===== src/rtl/xor_pkg.sv =====
// -----------------------------------------------------------------------------
// xor_pkg
// Shared definitions for the XOR gate family: the checksum FSM state type and
// the default data width / frame length used by the gate-family blocks.
// No ports (package).
// -----------------------------------------------------------------------------
package xor_pkg;

    localparam int XOR_DATA_W_DEF  = 8;
    localparam int XOR_MAX_LEN_DEF = 16;

    typedef enum logic {
        ST_ACCUM = 1'b0,
        ST_HOLD  = 1'b1
    } xcs_state_e;

endpackage : xor_pkg


===== src/rtl/xor_reduce.sv =====
// -----------------------------------------------------------------------------
// xor_reduce
// Parametrised XOR tree producing the parity (XOR-reduce) of a DATA_W-bit word.
// Reusable by parity blocks and the gate benches.
//
// Ports:
//   i_data   [DATA_W-1:0]  word to reduce
//   o_parity               XOR of all bits of i_data
// -----------------------------------------------------------------------------
module xor_reduce #(
    parameter int DATA_W = 8
) (
    input  logic [DATA_W-1:0] i_data,
    output logic              o_parity
);

    // Pad to a power of two so every level folds cleanly in half.
    localparam int LEVELS = $clog2(DATA_W);
    localparam int LEAVES = 1 << LEVELS;

    logic [LEAVES-1:0] w_fold;

    // Fold the upper half onto the lower half each level: log2 depth tree.
    always_comb begin
        w_fold = LEAVES'(i_data);
        for (int s = LEAVES / 2; s >= 1; s = s / 2) begin
            for (int k = 0; k < s; k++) begin
                w_fold[k] = w_fold[k] ^ w_fold[k + s];
            end
        end
    end

    assign o_parity = w_fold[0];

endmodule : xor_reduce


===== src/rtl/xor_checksum_unit.sv =====
// -----------------------------------------------------------------------------
// xor_checksum_unit
// Streaming XOR checksum. Accumulates the bitwise XOR of every accepted word in
// a frame and, on the frame's last beat, presents checksum, parity, saturating
// beat count and overflow flag on a valid/ready result channel.
//
// Ports:
//   clk, rst                    clock, synchronous active-high reset
//   mode_odd                    parity mode (1 = odd), latched on first beat
//   in_valid/in_ready           input handshake
//   in_data [DATA_W-1:0]        input word
//   in_last                     final beat of frame
//   out_valid/out_ready         result handshake
//   out_checksum [DATA_W-1:0]   XOR of all frame words
//   out_parity                  XOR-reduce of checksum ^ latched mode
//   out_count [CNT_W-1:0]       beats in frame, saturating at MAX_LEN
//   out_overflow                frame exceeded MAX_LEN beats
// -----------------------------------------------------------------------------
module xor_checksum_unit
    import xor_pkg::*;
#(
    parameter int DATA_W  = XOR_DATA_W_DEF,
    parameter int MAX_LEN = XOR_MAX_LEN_DEF,
    parameter int CNT_W   = $clog2(MAX_LEN + 1)
) (
    input  logic              clk,
    input  logic              rst,
    input  logic              mode_odd,
    input  logic              in_valid,
    output logic              in_ready,
    input  logic [DATA_W-1:0] in_data,
    input  logic              in_last,
    output logic              out_valid,
    input  logic              out_ready,
    output logic [DATA_W-1:0] out_checksum,
    output logic              out_parity,
    output logic [CNT_W-1:0]  out_count,
    output logic              out_overflow
);

    localparam logic [CNT_W-1:0] CNT_MAX = CNT_W'(MAX_LEN);

    xcs_state_e        r_state;
    logic [DATA_W-1:0] r_acc;
    logic [CNT_W-1:0]  r_cnt;
    logic              r_ovf;
    logic              r_mode;

    logic              r_in_ready;
    logic              r_out_valid;
    logic [DATA_W-1:0] r_out_checksum;
    logic              r_out_parity;
    logic [CNT_W-1:0]  r_out_count;
    logic              r_out_overflow;

    logic [DATA_W-1:0] w_acc_next;
    logic [CNT_W-1:0]  w_cnt_next;
    logic              w_ovf_next;
    logic              w_mode_next;
    logic              w_reduce;
    logic              w_parity_next;

    // Counter stops at MAX_LEN instead of wrapping.
    function automatic logic [CNT_W-1:0] sat_inc(input logic [CNT_W-1:0] c);
        return (c == CNT_MAX) ? CNT_MAX : c + CNT_W'(1);
    endfunction

    // Next-state values for an accepted beat in ST_ACCUM.
    assign w_acc_next  = r_acc ^ in_data;
    assign w_cnt_next  = sat_inc(r_cnt);
    assign w_ovf_next  = r_ovf | (r_cnt == CNT_MAX);
    // A zero count can only mean the first beat, since the counter never wraps.
    assign w_mode_next = (r_cnt == '0) ? mode_odd : r_mode;

    xor_reduce #(
        .DATA_W (DATA_W)
    ) u_xor_reduce (
        .i_data   (w_acc_next),
        .o_parity (w_reduce)
    );

    assign w_parity_next = w_reduce ^ w_mode_next;

    always_ff @(posedge clk) begin
        if (rst) begin
            r_state        <= ST_ACCUM;
            r_acc          <= '0;
            r_cnt          <= '0;
            r_ovf          <= 1'b0;
            r_mode         <= 1'b0;
            r_in_ready     <= 1'b1;
            r_out_valid    <= 1'b0;
            r_out_checksum <= '0;
            r_out_parity   <= 1'b0;
            r_out_count    <= '0;
            r_out_overflow <= 1'b0;
        end else begin
            case (r_state)
                ST_ACCUM: begin
                    if (in_valid) begin
                        r_acc  <= w_acc_next;
                        r_cnt  <= w_cnt_next;
                        r_ovf  <= w_ovf_next;
                        r_mode <= w_mode_next;
                        if (in_last) begin
                            r_out_checksum <= w_acc_next;
                            r_out_parity   <= w_parity_next;
                            r_out_count    <= w_cnt_next;
                            r_out_overflow <= w_ovf_next;
                            r_out_valid    <= 1'b1;
                            r_in_ready     <= 1'b0;
                            r_state        <= ST_HOLD;
                        end
                    end
                end
                ST_HOLD: begin
                    // Result outputs keep their values; only valid drops.
                    if (out_ready) begin
                        r_out_valid <= 1'b0;
                        r_in_ready  <= 1'b1;
                        r_acc       <= '0;
                        r_cnt       <= '0;
                        r_ovf       <= 1'b0;
                        r_state     <= ST_ACCUM;
                    end
                end
            endcase
        end
    end

    assign in_ready     = r_in_ready;
    assign out_valid    = r_out_valid;
    assign out_checksum = r_out_checksum;
    assign out_parity   = r_out_parity;
    assign out_count    = r_out_count;
    assign out_overflow = r_out_overflow;

endmodule : xor_checksum_unit


===== config.mk =====
export PLATFORM = ihp-sg13g2
export DESIGN_NAME = xor_checksum_unit
export DESIGN_NICKNAME = d
export VERILOG_FILES = /design/src/rtl/xor_pkg.sv /design/src/rtl/xor_reduce.sv /design/src/rtl/xor_checksum_unit.sv
export SDC_FILE = /design/constraint.sdc
export NUM_CORES = 1
export LEC_CHECK = 0
export BUFFER_PORTS_ARGS = -buffer_cell sg13g2_buf_2
export CORE_ASPECT_RATIO = 0.7
export CORE_MARGIN = 20
export CORE_UTILIZATION = 40
export CTS_BUF_LIST = sg13g2_buf_8 sg13g2_buf_16
export DETAILED_ROUTE_END_ITERATION = 8
export PLACE_DENSITY = 0.73
export RECOVER_POWER = 100
export SLEW_MARGIN = 10
export SYNTH_ARGS = -nofsm -noshare
export SYNTH_HDL_FRONTEND = slang
export SYNTH_SLANG_ARGS = --single-unit

===== constraint.sdc =====
create_clock -name clk -period 1.1 [get_ports clk]
set_input_delay 0.055 -clock clk [delete_from_list [all_inputs] [get_ports clk]]
set_output_delay 0.055 -clock clk [all_outputs]
set_load 0.1 [all_outputs]

### Word level (Yosys, flattened, before mapping)

Index checks and enable logic that the tools add are counted.

| storage, ports and cells | value |
|---|---|
| logic and storage cells | 54 |
| flip-flop bits (word level) | 33 |
| memory bits (writable) | 0 |
| memories | 0 |
| bits in latches | 0 |
| memory bits (read-only) | 0 |
| output and inout port bits | 17 |

| operators by class | value |
|---|---|
| $add $sub $neg | 1 |
| muxes and demuxes | 22 |
| divide/modulo/power cells | 0 |
| shift-type cells | 0 |
| multipliers | 0 |
| eq/ne operators | 4 |
| reductions and logical operators | 5 |
| bitwise logic cells | 11 |
| magnitude comparators | 0 |

Operators by type and width:

| operator | count |
|---|---|
| two-way mux 8 bit | 2 |
| one-hot mux 8 bit (2 select lines) | 1 |
| two-way mux 5 bit | 3 |
| two-way mux 1 bit | 11 |
| one-hot mux 5 bit (2 select lines) | 1 |
| one-hot mux 1 bit (2 select lines) | 4 |
| XOR 1 bit | 8 |
| XOR 8 bit | 1 |
| inequality test 2 bit, second input constant | 3 |
| AND reduction 3 bit | 2 |
| adder 5 x 1 -> 5 bit, second input constant | 1 |
| == test 5 bit, second input constant | 1 |
| zero test 5 bit | 1 |
| AND reduction 2 bit | 2 |
| NOT 1 bit | 1 |
| bitwise OR 1 bit | 1 |

### Depth between registers and ports, before layout

Gate-level depths: netlist of the first run.

| depth | value |
|---|---|
| depth in word-level cells | 5 |
| depth in mapped cells | 7 |
| depth with buffers taken out | 6 |

### Cells and area by module

Synthesis of the first run repeated with hierarchy kept, for this count alone.

| second synthesis, totals | value |
|---|---|
| cell total of the unflattened synthesis | 202 |
| area total of the unflattened synthesis | 3342.0 um2 |

By module, submodules not included:

| module | cells each | area an instance (um2) | seq. area each (um2) | times used |
|---|---|---|---|---|
| xor_checksum_unit | 195 | 3240.4 | 1616.6 | 1 |
| xor_reduce | 7 | 101.6 | 0.0 | 1 |

### Least setup slack after synthesis of the first run

OpenSTA, ideal clock, no wires.

| timing path | value |
|---|---|
| path type | register to register |
| from | reg r_cnt[0] |
| to | reg r_out_parity, in the netlist out_parity |
| data required time | 0.974 ns |
| clock period less this slack | 0.998 ns |
| data arrival time | 0.872 ns |
| setup time | 0.126 ns |
| setup slack | 0.102 ns |
| cell stages (with the launch flop) | 7 |
| path through | dfrbpq_1 -> buf_8 -> nor4_2 -> nor2b_1 -> mux2_1 -> xnor2_1 -> a21oi_1 |

| on the way | value |
|---|---|
| word-level cells in the longest chain between the ends | 3 |

Ends and longest elaborated chain:

| item | line | text |
|---|---|---|
| start, declared | xor_checksum_unit.sv:45 | `logic [CNT_W-1:0] r_cnt;` |
| start signal, assigned | xor_checksum_unit.sv:102 | `r_cnt <= w_cnt_next;` |
| zero test 5 bit | xor_checksum_unit.sv:73 | `assign w_mode_next = (r_cnt == '0) ? mode_odd : r_mode;` |
| two-way mux 1 bit | xor_checksum_unit.sv:73 |  |
| XOR 1 bit | xor_checksum_unit.sv:82 | `assign w_parity_next = w_reduce ^ w_mode_next;` |
| end signal, assigned | xor_checksum_unit.sv:107 | `r_out_parity <= w_parity_next;` |
| end, declared | xor_checksum_unit.sv:52 | `logic r_out_parity;` |

Every way passes these cells.
A chain may end at the register's enable or synchronous reset.

### Worst setup path in the final report of the first run

| timing path | value |
|---|---|
| from | reg r_acc[2] |
| to | reg r_out_parity, in the netlist out_parity |

| on the way | value |
|---|---|
| word-level cells in the longest chain between the ends | 5 |

Ends and longest elaborated chain:

| item | line | text |
|---|---|---|
| start, declared | xor_checksum_unit.sv:44 | `logic [DATA_W-1:0] r_acc;` |
| start signal, assigned | xor_checksum_unit.sv:101 | `r_acc <= w_acc_next;` |
| XOR 8 bit | xor_checksum_unit.sv:69 | `assign w_acc_next = r_acc ^ in_data;` |
| XOR 1 bit (3 in series) | xor_reduce.sv:28 | `w_fold[k] = w_fold[k] ^ w_fold[k + s];` |
| XOR 1 bit | xor_checksum_unit.sv:82 |  |

Every way passes these cells.

==> summary.md, run 1 <==
| Metric | Value |
|---|---|
| Run status | completed |
| Max-fanout violation count | 0 |
| Final count of hold timing violations | 0 |
| Peak supply drop | 0.00927 V |
| Lkg Pwr | 218 nW |
| Tap cells | 0 |
| Category of the worst setup path capture point | register |
| Number of maximum-capacitance constraint violations | 0 |
| Placer congestion estimate | 0.508 |
| Least-Margin Pin Slew | 0.430 ns |
| Average wire per cell in the routed design | 20.0 microns |
| Width of the die | 145 microns |
| Number of inserted filler cells in the final layout | 416 |
| CTS clock-pin slew for the worst setup and hold paths | 0.03 ns |
| Post-synthesis sequential area ratio | 52.8% |
| Number of pins with negative max-slew slack in the final report | 0 |
| Nets | 283 |
| Mean post-synth cell area | 16.6 sq um |
| DR vias | 1361 |
| Yosys top cell area share | 52.8% |
| Vias in the first global route | 1481 |
| Insertion delay of the later-clocked pin in the worst-skew pair | 0.17 ns |
| Via/cell ratio | 4.97 |
| Maximum clock rate | 973 MHz |
| Power density over the cells | 808 nW/um^2 |
| Unrepaired setup endpoints after global routing | true |
| Synth unique cells | 21 |
| Total GRT Usage | 4.92% |
| Total overflow reported by the global router | 0 |
| Port Buffer Count | 30 |
| Depth of the worst register-to-register path | 6 |
| Clock H-tree levels | 3 |
| Capturing element of the worst setup path | out_parity$_SDFFE_PP0P_ |
| Crit Reg-Reg Startpoint | r_acc[2]$_SDFFE_PP0P_ |
| Core ar. | 7090 sq um |
| Number of violations reported at the end of detailed-routing iteration 0 | 50 |
| Number of cells in the finished layout apart from fillers | 274 |
| Count of standard-cell rows | 18 |
| Capture instance of the worst register-to-register path | out_parity$_SDFFE_PP0P_ |
| Root Buffer Master | buf_8 |
| TritonRoute pass-1 iters | 4 |
| Footprint of the flip-flops and latches | 1620 sq um |
| Number of placed I/O pins | 31 |
| Critical path launch point | r_acc[2]$_SDFFE_PP0P_ |
| Multi-input gate area | 1330 sq um |
| Synth-to-layout area growth | 25.9% |
| Share of the core filled with cells in the final layout | 54.4% |
| Cell area after synthesis | 3060 sq um |
| Placed wire-length estimate | 4390 microns |
| Post-Syn Instances | 185 |
| Share of layout cells above drive strength 1 | 10.6% |
| Min Tclk post-route | 1.03 ns |
| Cell Area, Placed | 3630 sq um |
| ANT nets after route | 0 |
| CTS tree | built |
| Maximum number of pins on one net before global-route repair | 9 |
| Number of antenna violations at the first check in global routing | 0 |
| DRC violations left | 0 |
| CP Launch Type | register |
| Initial Utilization | 43.2% |
| Global-route wire length before repair | 8840 microns |
| Clock Tree Buf Depth | 2 |
| Final setup violating endpoints | 0 |
| Setup skew after layout | 0.00207 ns |
| Post-route setup TNS | 0 ns |
| Diode count | 0 |
| Count of clock tree sinks | 33 |
| Layout Cell Area excl Fill | 3860 sq um |
| Register bit count reported by yosys | 33 |
| Cell count after placement | 255 |
| Register-to-register setup slack | 0.07 ns |
| Syn. warnings | 1 |
| Startpoint-to-endpoint class of the critical path | reg2reg |
| Post-route clock period utilization | 93.4% |
| Type of the most critical hold path | in2reg |
| Area leader, netlist | dfrbpq_1 |
| Final Routed Wirelength | 5470 microns |
| Worst max-slew margin expressed relative to the limit | 82.9% |
| TritonCTS Buffers | 9 |
| WP data arrival | 1.07 ns |
| Highest fanout seen on the critical path | 3 |
| Die area | 16400 sq um |
| Dominant synthesized flop cell | dfrbpq_1 |
| Die Y | 113 microns |
| Hold-fix buffer count after cts | 0 |
| Biggest area contributors in the synthesized netlist | dfrbpq_1 53%, nor2_1 9.5%, xnor2_1 8.1%, a21oi_1 5.0%, o21ai_1 4.7% |
| Required time of the critical path | 1.14 ns |
==> kinds of logic (layout without fill, tap and decap cells) <==
| logic type | count (synthesis) | count (layout) | synth area share (%) |
|---|---|---|---|
| AND/OR/NAND/NOR | 72 | 72 | 19.0 |
| AO/OA/AOI/OAI | 44 | 44 | 13.7 |
| flip-flops | 33 | 33 | 52.8 |
| XOR/XNOR | 20 | 20 | 9.48 |
| buffers and inverters | 13 | 70 | 3.61 |
| multiplexers | 2 | 2 | 1.18 |
| other | 1 | 33 | 0.237 |
==> sequential cells by signal, indices dropped and copies added, names as in the netlist <==
register      flops
r_acc             8
out_overflow      1
out_checksum      8
r_ovf             1
out_count         5
out_parity        1
out_valid         1
r_cnt             5
r_state           1
r_mode            1
in_ready          1
==> cells in the final DEF (no fill, tap or decap), drive strengths merged <==
| cell type | n |
|---|---|
| a22oi | 11 |
| dfrbpq | 33 |
| and3 | 1 |
| nor2b | 12 |
| o21ai | 16 |
| inv | 10 |
| nor2 | 40 |
| and2 | 4 |
| buf | 60 |
| xor2 | 3 |
| xnor2 | 17 |
| nand3 | 1 |
| a21oi | 17 |
| nand2b | 2 |
| nor3 | 3 |
| mux2 | 2 |
| nor4 | 1 |
| nand2 | 8 |
| tiehi | 33 |
==> cells in the mapped netlist (2+ instances only) <==
library cell and n:
and2_1 4, buf_2 3, mux2_1 2, buf_1 6, nor3_1 3, o21ai_1 16
a21oi_1 17, xor2_1 3, dfrbpq_1 33, nor2_1 40, xnor2_1 17, nor2b_1 12
a22oi_1 11, inv_1 3, nand2_1 8, nand2b_1 2
==> where the power goes <==
group / switching [mW] / internal [mW]
clock network: 0.351 / 0.618
logic: 0.280 / 0.143
registers: 0.0240 / 1.70
total: 0.655 / 2.46
==> routing by layer <==
layer	wire [microns]	track usage, %
Metal5	0	0
Metal4	45	0
Metal2	2840	11.8
Metal3	2580	8.38
==> per-stage QoR <==
stage	total power [mW]	setup WS [ns]	hold slack, ns
floorplan	2.06	0.102	0.195
global placement	2.16	0.0604	0.215
detailed placement	2.17	0.0175	0.213
CTS	3.14	0.00312	0.0324
global route	3.23	-0.0204	0.0325
finish	3.12	0.0723	0.0350
==> worst max-delay path: stages (launching register included) <==
cell	delay (ns)
dfrbpq_2	0.19
xor2_1	0.15
xnor2_1	0.13
xnor2_1	0.12
xnor2_1	0.12
xnor2_1	0.12
a21oi_1	0.08
==> how the worst min path moves through the flow <==
stage / from / to / slack (ns) / depth (start not counted)
finish: rst / out_count[3]$_SDFFE_PP0P_ / 0.04 / 2
global route: rst / out_count[3]$_SDFFE_PP0P_ / 0.03 / 2
CTS: rst / out_count[3]$_SDFFE_PP0P_ / 0.03 / 2
detailed placement: rst / out_count[3]$_SDFFE_PP0P_ / 0.21 / 2
global placement: rst / out_count[3]$_SDFFE_PP0P_ / 0.22 / 2
floorplan: out_ready / r_state$_SDFF_PP0_ / 0.19 / 2
==> final cells by class <==
class	instances	area share, %
clock buffer	9	5.50
clock inverter	7	0.988
inverter	3	0.423
multi-input combinational	138	34.5
sequential	33	42.1
tie	33	6.21
timing repair buffer	51	10.3
==> what timing repair did <==
item / in CTS / in global routing
endpoints found under the hold margin: 0 / 0
endpoints found under the setup margin: 0 / 4
resized for setup: 0 / 5
setup buffers: 0 / 3
Power figures use the tool's default switching activity.
==> inputs of run 2 (changes only) <==
HOLD_SLACK_MARGIN = 0.1   (was unset)
==> summary.md, run 2 (synthesis gave the netlist of run 1 again) <==
| Metric | Value |
|---|---|
| Die Y | 113 microns (unchanged) |
| Global-route wire length before repair | 8880 microns (+0.41%) |
| Unrepaired setup endpoints after global routing | true |
| Total GRT Usage | 4.94% (+0.012 points) |
| Width of the die | 145 microns (unchanged) |
| Share of layout cells above drive strength 1 | 10.5% (-0.077 points) |
| Slowest library cell on the worst path | dfrbpq_2 |
| Number of pins with negative max-slew slack in the final report | 0 (unchanged) |
| Leading cell types in the layout, fill and taps excluded | 40 x nor2_1, 37 x buf_1, 33 x tiehi, 29 x dfrbpq_1 |
| Cell Area, Placed | 3630 sq um (unchanged) |
| Peak supply drop | 0.00927 V (about the same) |
| Number of maximum-capacitance constraint violations | 0 (unchanged) |
| Count of standard-cell rows | 18 (unchanged) |
| Max-fanout violation count | 0 (unchanged) |
| Type of the most critical hold path | in2reg |
| Count of clock tree sinks | 33 (unchanged) |
| Nets | 285 (+0.71%) |
| Die area | 16400 sq um (unchanged) |
| Placer congestion estimate | 0.508 (unchanged) |
| Power density over the cells | 802 nW/um^2 (-0.72%) |
| Number of inserted filler cells in the final layout | 416 (unchanged) |
| Initial Utilization | 43.2% (unchanged) |
| Maximum clock rate | 972 MHz (about the same) |
| Clock Tree Buf Depth | 2 (unchanged) |
| Maximum number of pins on one net before global-route repair | 9 (unchanged) |
| Synth-to-layout area growth | 27.0% |
| Insertion delay of the later-clocked pin in the worst-skew pair | 0.17 ns (about the same) |
| WP data arrival | 1.07 ns (about the same) |
| Vias in the first global route | 1493 (+0.81%) |
| Core ar. | 7090 sq um (unchanged) |
| Clock H-tree levels | 3 (unchanged) |
| Largest stage delay, worst path | 0.19 ns (about the same) |
| CP Launch Type | register |
| Number of cells in the finished layout apart from fillers | 276 (+0.73%) |
| Least-Margin Pin Slew | 0.427 ns (-0.00281 ns) |
| Highest fanout seen on the critical path | 3 (unchanged) |
| Cells traversed along the worst timing path | xor2_1 -> xnor2_1 -> xnor2_1 -> xnor2_1 -> xnor2_1 -> a21oi_1 |
| CTS tree | built |
| DRC violations left | 0 (unchanged) |
| Post-route clock period utilization | 93.5% (about the same) |
| Post-route setup TNS | 0 ns (unchanged) |
| Category of the worst setup path capture point | register |
| TritonCTS Buffers | 9 (unchanged) |
| Worst max-slew margin expressed relative to the limit | 83.0% (+0.11 points) |
| DR vias | 1366 (+0.37%) |
| Total overflow reported by the global router | 0 (unchanged) |
| Number of antenna violations at the first check in global routing | 0 (unchanged) |
| Buffers and inverters on the worst path | 0 (unchanged) |
| Cell occurring most often along the worst timing path | xnor2_1 |
| Run status | completed |
| Average wire per cell in the routed design | 19.8 microns (-0.83%) |
| Via/cell ratio | 4.95 (-0.36%) |
| Placed wire-length estimate | 4390 microns (unchanged) |
| Root Buffer Master | buf_8 |
| ANT nets after route | 0 (unchanged) |
| Kind of cell with the highest combined delay on the critical path | XOR/XNOR gates |
| Leading cell type in the layout, fill and taps excluded | nor2_1 |
| CTS clock-pin slew for the worst setup and hold paths | 0.03 ns (about the same) |
| Min Tclk post-route | 1.03 ns (+0.000746 ns) |
| Final count of hold timing violations | 0 (unchanged) |
| Tap cells | 0 (unchanged) |
| Port Buffer Count | 30 (unchanged) |
| Required time of the critical path | 1.14 ns (about the same) |
| Number of placed I/O pins | 31 (unchanged) |
| Final setup violating endpoints | 0 (unchanged) |
| Lkg Pwr | 216 nW (-0.72%) |
| TritonRoute pass-1 iters | 4 (unchanged) |
| Number of violations reported at the end of detailed-routing iteration 0 | 56 (+12%) |
| Diode count | 0 (unchanged) |
| Setup skew after layout | 0.00192 ns (-0.000149 ns) |
| Layout Cell Area excl Fill | 3890 sq um (+0.85%) |
| Startpoint-to-endpoint class of the critical path | reg2reg |
| Cell count after placement | 255 (unchanged) |
| Final Routed Wirelength | 5470 microns (-0.11%) |
## run 2: cell count changes in the layout (fill, tap and decap cells not counted)
cell           delta
dlygate4sd3_1     +2
## run 2: path summary, 6_finish.rpt
| kind | from | to | slack, ns | cells past startpoint |
|---|---|---|---|---|
| max reg2reg | r_acc[2]$_SDFFE_PP0P_ | out_parity$_SDFFE_PP0P_ | 0.07 | 6 |
| min | mode_odd | r_mode$_SDFFE_PP0P_ | 0.16 | 3 |
| min reg2reg | r_ovf$_SDFFE_PP0P_ | r_ovf$_SDFFE_PP0P_ | 0.28 | 2 |
| max | r_acc[2]$_SDFFE_PP0P_ | out_parity$_SDFFE_PP0P_ | 0.07 | 6 |
## run 2: power by group
part | switching (mW) | internal (mW) | total, mW
combinational | 0.280 | 0.147 | 0.427
sequential | 0.0240 | 1.70 | 1.72
clock | 0.351 | 0.618 | 0.969
## run 2: worst reg2reg max path, delay by kind of cell (launching register included)
family                    cells  stage delay, ns
DFF                           1            0.19
AOI/OAI and AO/OA             1            0.08
xor gates and xnor gates      5            0.64
## run 2: what timing repair did
item	4_1_cts	5_1_grt
setup buffers	0	3
hold buffers	2	0
resized for setup	0	5
endpoints found under the setup margin	0	4
endpoints found under the hold margin	2	0
## run 2: final cells by class
cell class,instances,area [sq um],area share [%]
Timing Repair Buffer,53,428,11.0
Clock inverter,7,38.1,0.979
Clock buffer,9,212,5.46
Sequential cell,33,1620,41.7
Tie cell,33,240,6.16
Inverter,3,16.3,0.420
Multi-Input combinational cell,138,1330,34.2
## run 2: routing by layer
layer	GRT usage [%]	vias to the layer above	wire length [microns]
Metal2	11.8	575	2830
Metal1	-	784	-
Metal5	0	-	0
Metal4	0	0	51
Metal3	8.42	7	2590
## run 2: through the flow
step                setup WS [ns]  total power, mW  hold WS (ns)  util (%)
finish                     0.0716             3.12         0.164      54.9
global route              -0.0204             3.23         0.157      54.9
CTS                       0.00312             3.14         0.158      55.1
detailed placement         0.0175             2.17         0.213      51.2
global placement           0.0604             2.16         0.215      51.2
floorplan                   0.102             2.06         0.195         -
==> inputs of run 3 (changes only) <==
clock period = 1 ns   (was 1.1 ns; I/O delays follow)
==> summary.md, run 3 (synthesis gave the netlist of run 1 again) <==
| Metric | Value |
|---|---|
| Tap cells | 0 (unchanged) |
| Cells traversed along the worst timing path | nor4_1 -> nor2b_2 -> mux2_1 -> xnor2_1 -> a21oi_1 |
| Max-fanout violation count | 0 (unchanged) |
| Final setup violating endpoints | 1 (+1) |
| Lkg Pwr | 206 nW (-4.8%) |
| DRC violations left | 0 (unchanged) |
| Final Worst Setup Slack | -0.0306 ns (-0.102 ns) |
| Number of pins with negative max-slew slack in the final report | 0 (unchanged) |
| Nets | 307 (+7.7%) |
| Count of clock tree sinks | 33 (unchanged) |
| Placed wire-length estimate | 4410 microns (+0.38%) |
| Type of the most critical hold path | in2reg |
| Width of the die | 145 microns (unchanged) |
| Number of maximum-capacitance constraint violations | 0 (unchanged) |
| Clock Tree Buf Depth | 2 (unchanged) |
| Total GRT Usage | 5.11% (+0.18 points) |
| Maximum number of pins on one net before global-route repair | 9 (unchanged) |
| Post-route clock period utilization | 103% (+9.6 points) |
| Insertion delay of the later-clocked pin in the worst-skew pair | 0.17 ns (about the same) |
| Global-route wire length before repair | 9270 microns (+4.4%) |
| Core ar. | 7090 sq um (unchanged) |
| Required time of the critical path | 1.04 ns (-0.10 ns) |
| Cell Area, Placed | 3700 sq um (+2.2%) |
| Min Tclk post-route | 1.03 ns (+0.00214 ns) |
| Leading cell type in the layout, fill and taps excluded | buf_1 |
| CTS clock-pin slew for the worst setup and hold paths | 0.03 ns (about the same) |
| Least-Margin Pin Slew | 0.426 ns (-0.00120 ns) |
| Highest fanout seen on the critical path | 2 (-1) |
| Post-route setup TNS | -0.0306 ns (-0.0306 ns) |
| Placer congestion estimate | 0.508 (about the same) |
| Largest stage delay, worst path | 0.20 ns (about the same) |
| Vias in the first global route | 1576 (+5.6%) |
| Cell count after placement | 264 (+3.5%) |
| Share of layout cells above drive strength 1 | 12.4% (+1.9 points) |
| Total overflow reported by the global router | 0 (unchanged) |
| Unrepaired setup endpoints after global routing | true |
| Max layer used | Metal4 |
| Share of the core filled with cells in the final layout | 57.4% (+2.5 points) |
| Peak supply drop | 0.00626 V (-33%) |
| Synth-to-layout area growth | 32.8% |
| Power density over the cells | 852 nW/um^2 (+6.2%) |
| DR WL Metal4 | 163 microns (+220%) |
| TritonRoute pass-1 iters | 4 (unchanged) |
| Count of standard-cell rows | 18 (unchanged) |
| Average wire per cell in the routed design | 19.3 microns (-2.4%) |
| ANT nets after route | 0 (unchanged) |
| CTS tree | built |
| Depth of the worst register-to-register path | 5 (-1) |
| Number of placed I/O pins | 31 (unchanged) |
| Die area | 16400 sq um (unchanged) |
| Via/cell ratio | 4.99 (+0.75%) |
| Number of violations reported at the end of detailed-routing iteration 0 | 63 (+13%) |
| Routed Metal3 length | 2630 microns (+1.6%) |
| Die Y | 113 microns (unchanged) |
| Run status | finished with violations |
| Initial Utilization | 43.2% (unchanged) |
| WP data arrival | 1.07 ns (about the same) |
| Layout Cell Area excl Fill | 4070 sq um (+4.6%) |
| DR vias | 1486 (+8.8%) |
| Number of stages on the worst hold path | 4 (+1) |
| CP Launch Type | register |
| Number of antenna violations at the first check in global routing | 0 (unchanged) |
| Number of cells in the finished layout apart from fillers | 298 (+8.0%) |
| Clock H-tree levels | 3 (unchanged) |
| Final count of hold timing violations | 0 (unchanged) |
| Leading cell types in the layout, fill and taps excluded | 55 x buf_1, 37 x nor2_1, 33 x tiehi, 29 x dfrbpq_1, 18 x buf_2 |
| Port Buffer Count | 30 (unchanged) |
| Worst max-slew margin expressed relative to the limit | 83.0% (about the same) |
| Violated checks | negative setup slack |
| Startpoint-to-endpoint class of the critical path | reg2reg |
| Final Routed Wirelength | 5760 microns (+5.3%) |
| Root Buffer Master | buf_8 |
| Diode count | 0 (unchanged) |
| Detailed-routing wirelength on Metal2 | 2960 microns (+4.9%) |
| Setup skew after layout | 0.00180 ns (-0.000124 ns) |
| TritonCTS Buffers | 9 (unchanged) |
| Placement-stage worst setup slack | -0.0688 ns (-0.0863 ns) |
| Maximum clock rate | 970 MHz (-0.21%) |
| Category of the worst setup path capture point | register |
| Slowest library cell on the worst path | nor4_1 |
==> run 3: cell count changes in the layout (fill, tap and decap cells not counted), sizes merged <==
cell and change:
buf +22
==> run 3: repair_timing <==
item                                   4_1_cts  5_1_grt
setup buffers                               17        2
gates resized for setup                      4        9
endpoints found under the hold margin        3        0
setup endpoints to repair                    1        9
hold buffers                                 2        0
pin swaps                                   13        3
==> run 3: cell type report <==
| type | instances | area, sq um |
|---|---|---|
| tie cells | 33 | 240 |
| repair buffers | 75 | 595 |
| flip-flops and latches | 33 | 1620 |
| clock inverters | 7 | 38.1 |
| clock buffers | 9 | 212 |
| fillers | 415 | 3020 |
| inverters | 3 | 16.3 |
| multi-input cells | 138 | 1340 |
==> run 3: where the power goes <==
part | internal (mW) | total [mW] | switching (mW)
clock | 0.680 | 1.06 | 0.382
combinational | 0.185 | 0.510 | 0.325
sequential | 1.87 | 1.89 | 0.0229
total | 2.74 | 3.47 | 0.730
==> run 3: per-stage QoR <==
step	total power [mW]	hold slack [ns]
after floorplan	2.27	0.190
after global placement	2.39	0.219
after detailed placement	2.40	0.222
after CTS	3.51	0.149
after global routing	3.60	0.165
final	3.47	0.166
==> run 3: path summary, 6_finish.rpt <==
kind	start	end	slack [ns]
setup reg to reg	r_cnt[1]$_SDFFE_PP0P_	out_parity$_SDFFE_PP0P_	-0.03
hold reg to reg	r_ovf$_SDFFE_PP0P_	r_ovf$_SDFFE_PP0P_	0.29
setup / recovery	r_cnt[1]$_SDFFE_PP0P_	out_parity$_SDFFE_PP0P_	-0.03
hold / removal	in_data[1]	r_acc[1]$_SDFFE_PP0P_	0.17
==> run 3: worst max-delay path: cells and delay by family, from the launching register on <==
family                    cells  cell delay, ns
xor gates and xnor gates      1            0.10
and+or+nand+nor               2            0.37
muxes                         1            0.18
DFF                           1            0.18
AOI/OAI and AO/OA             1            0.07
==> run 3: layer usage <==
metal   track usage, %  vias to the layer above
Metal4               0                        0
Metal1               -                      829
Metal5               0                        -
Metal3            8.31                       28
Metal2            12.8                      629
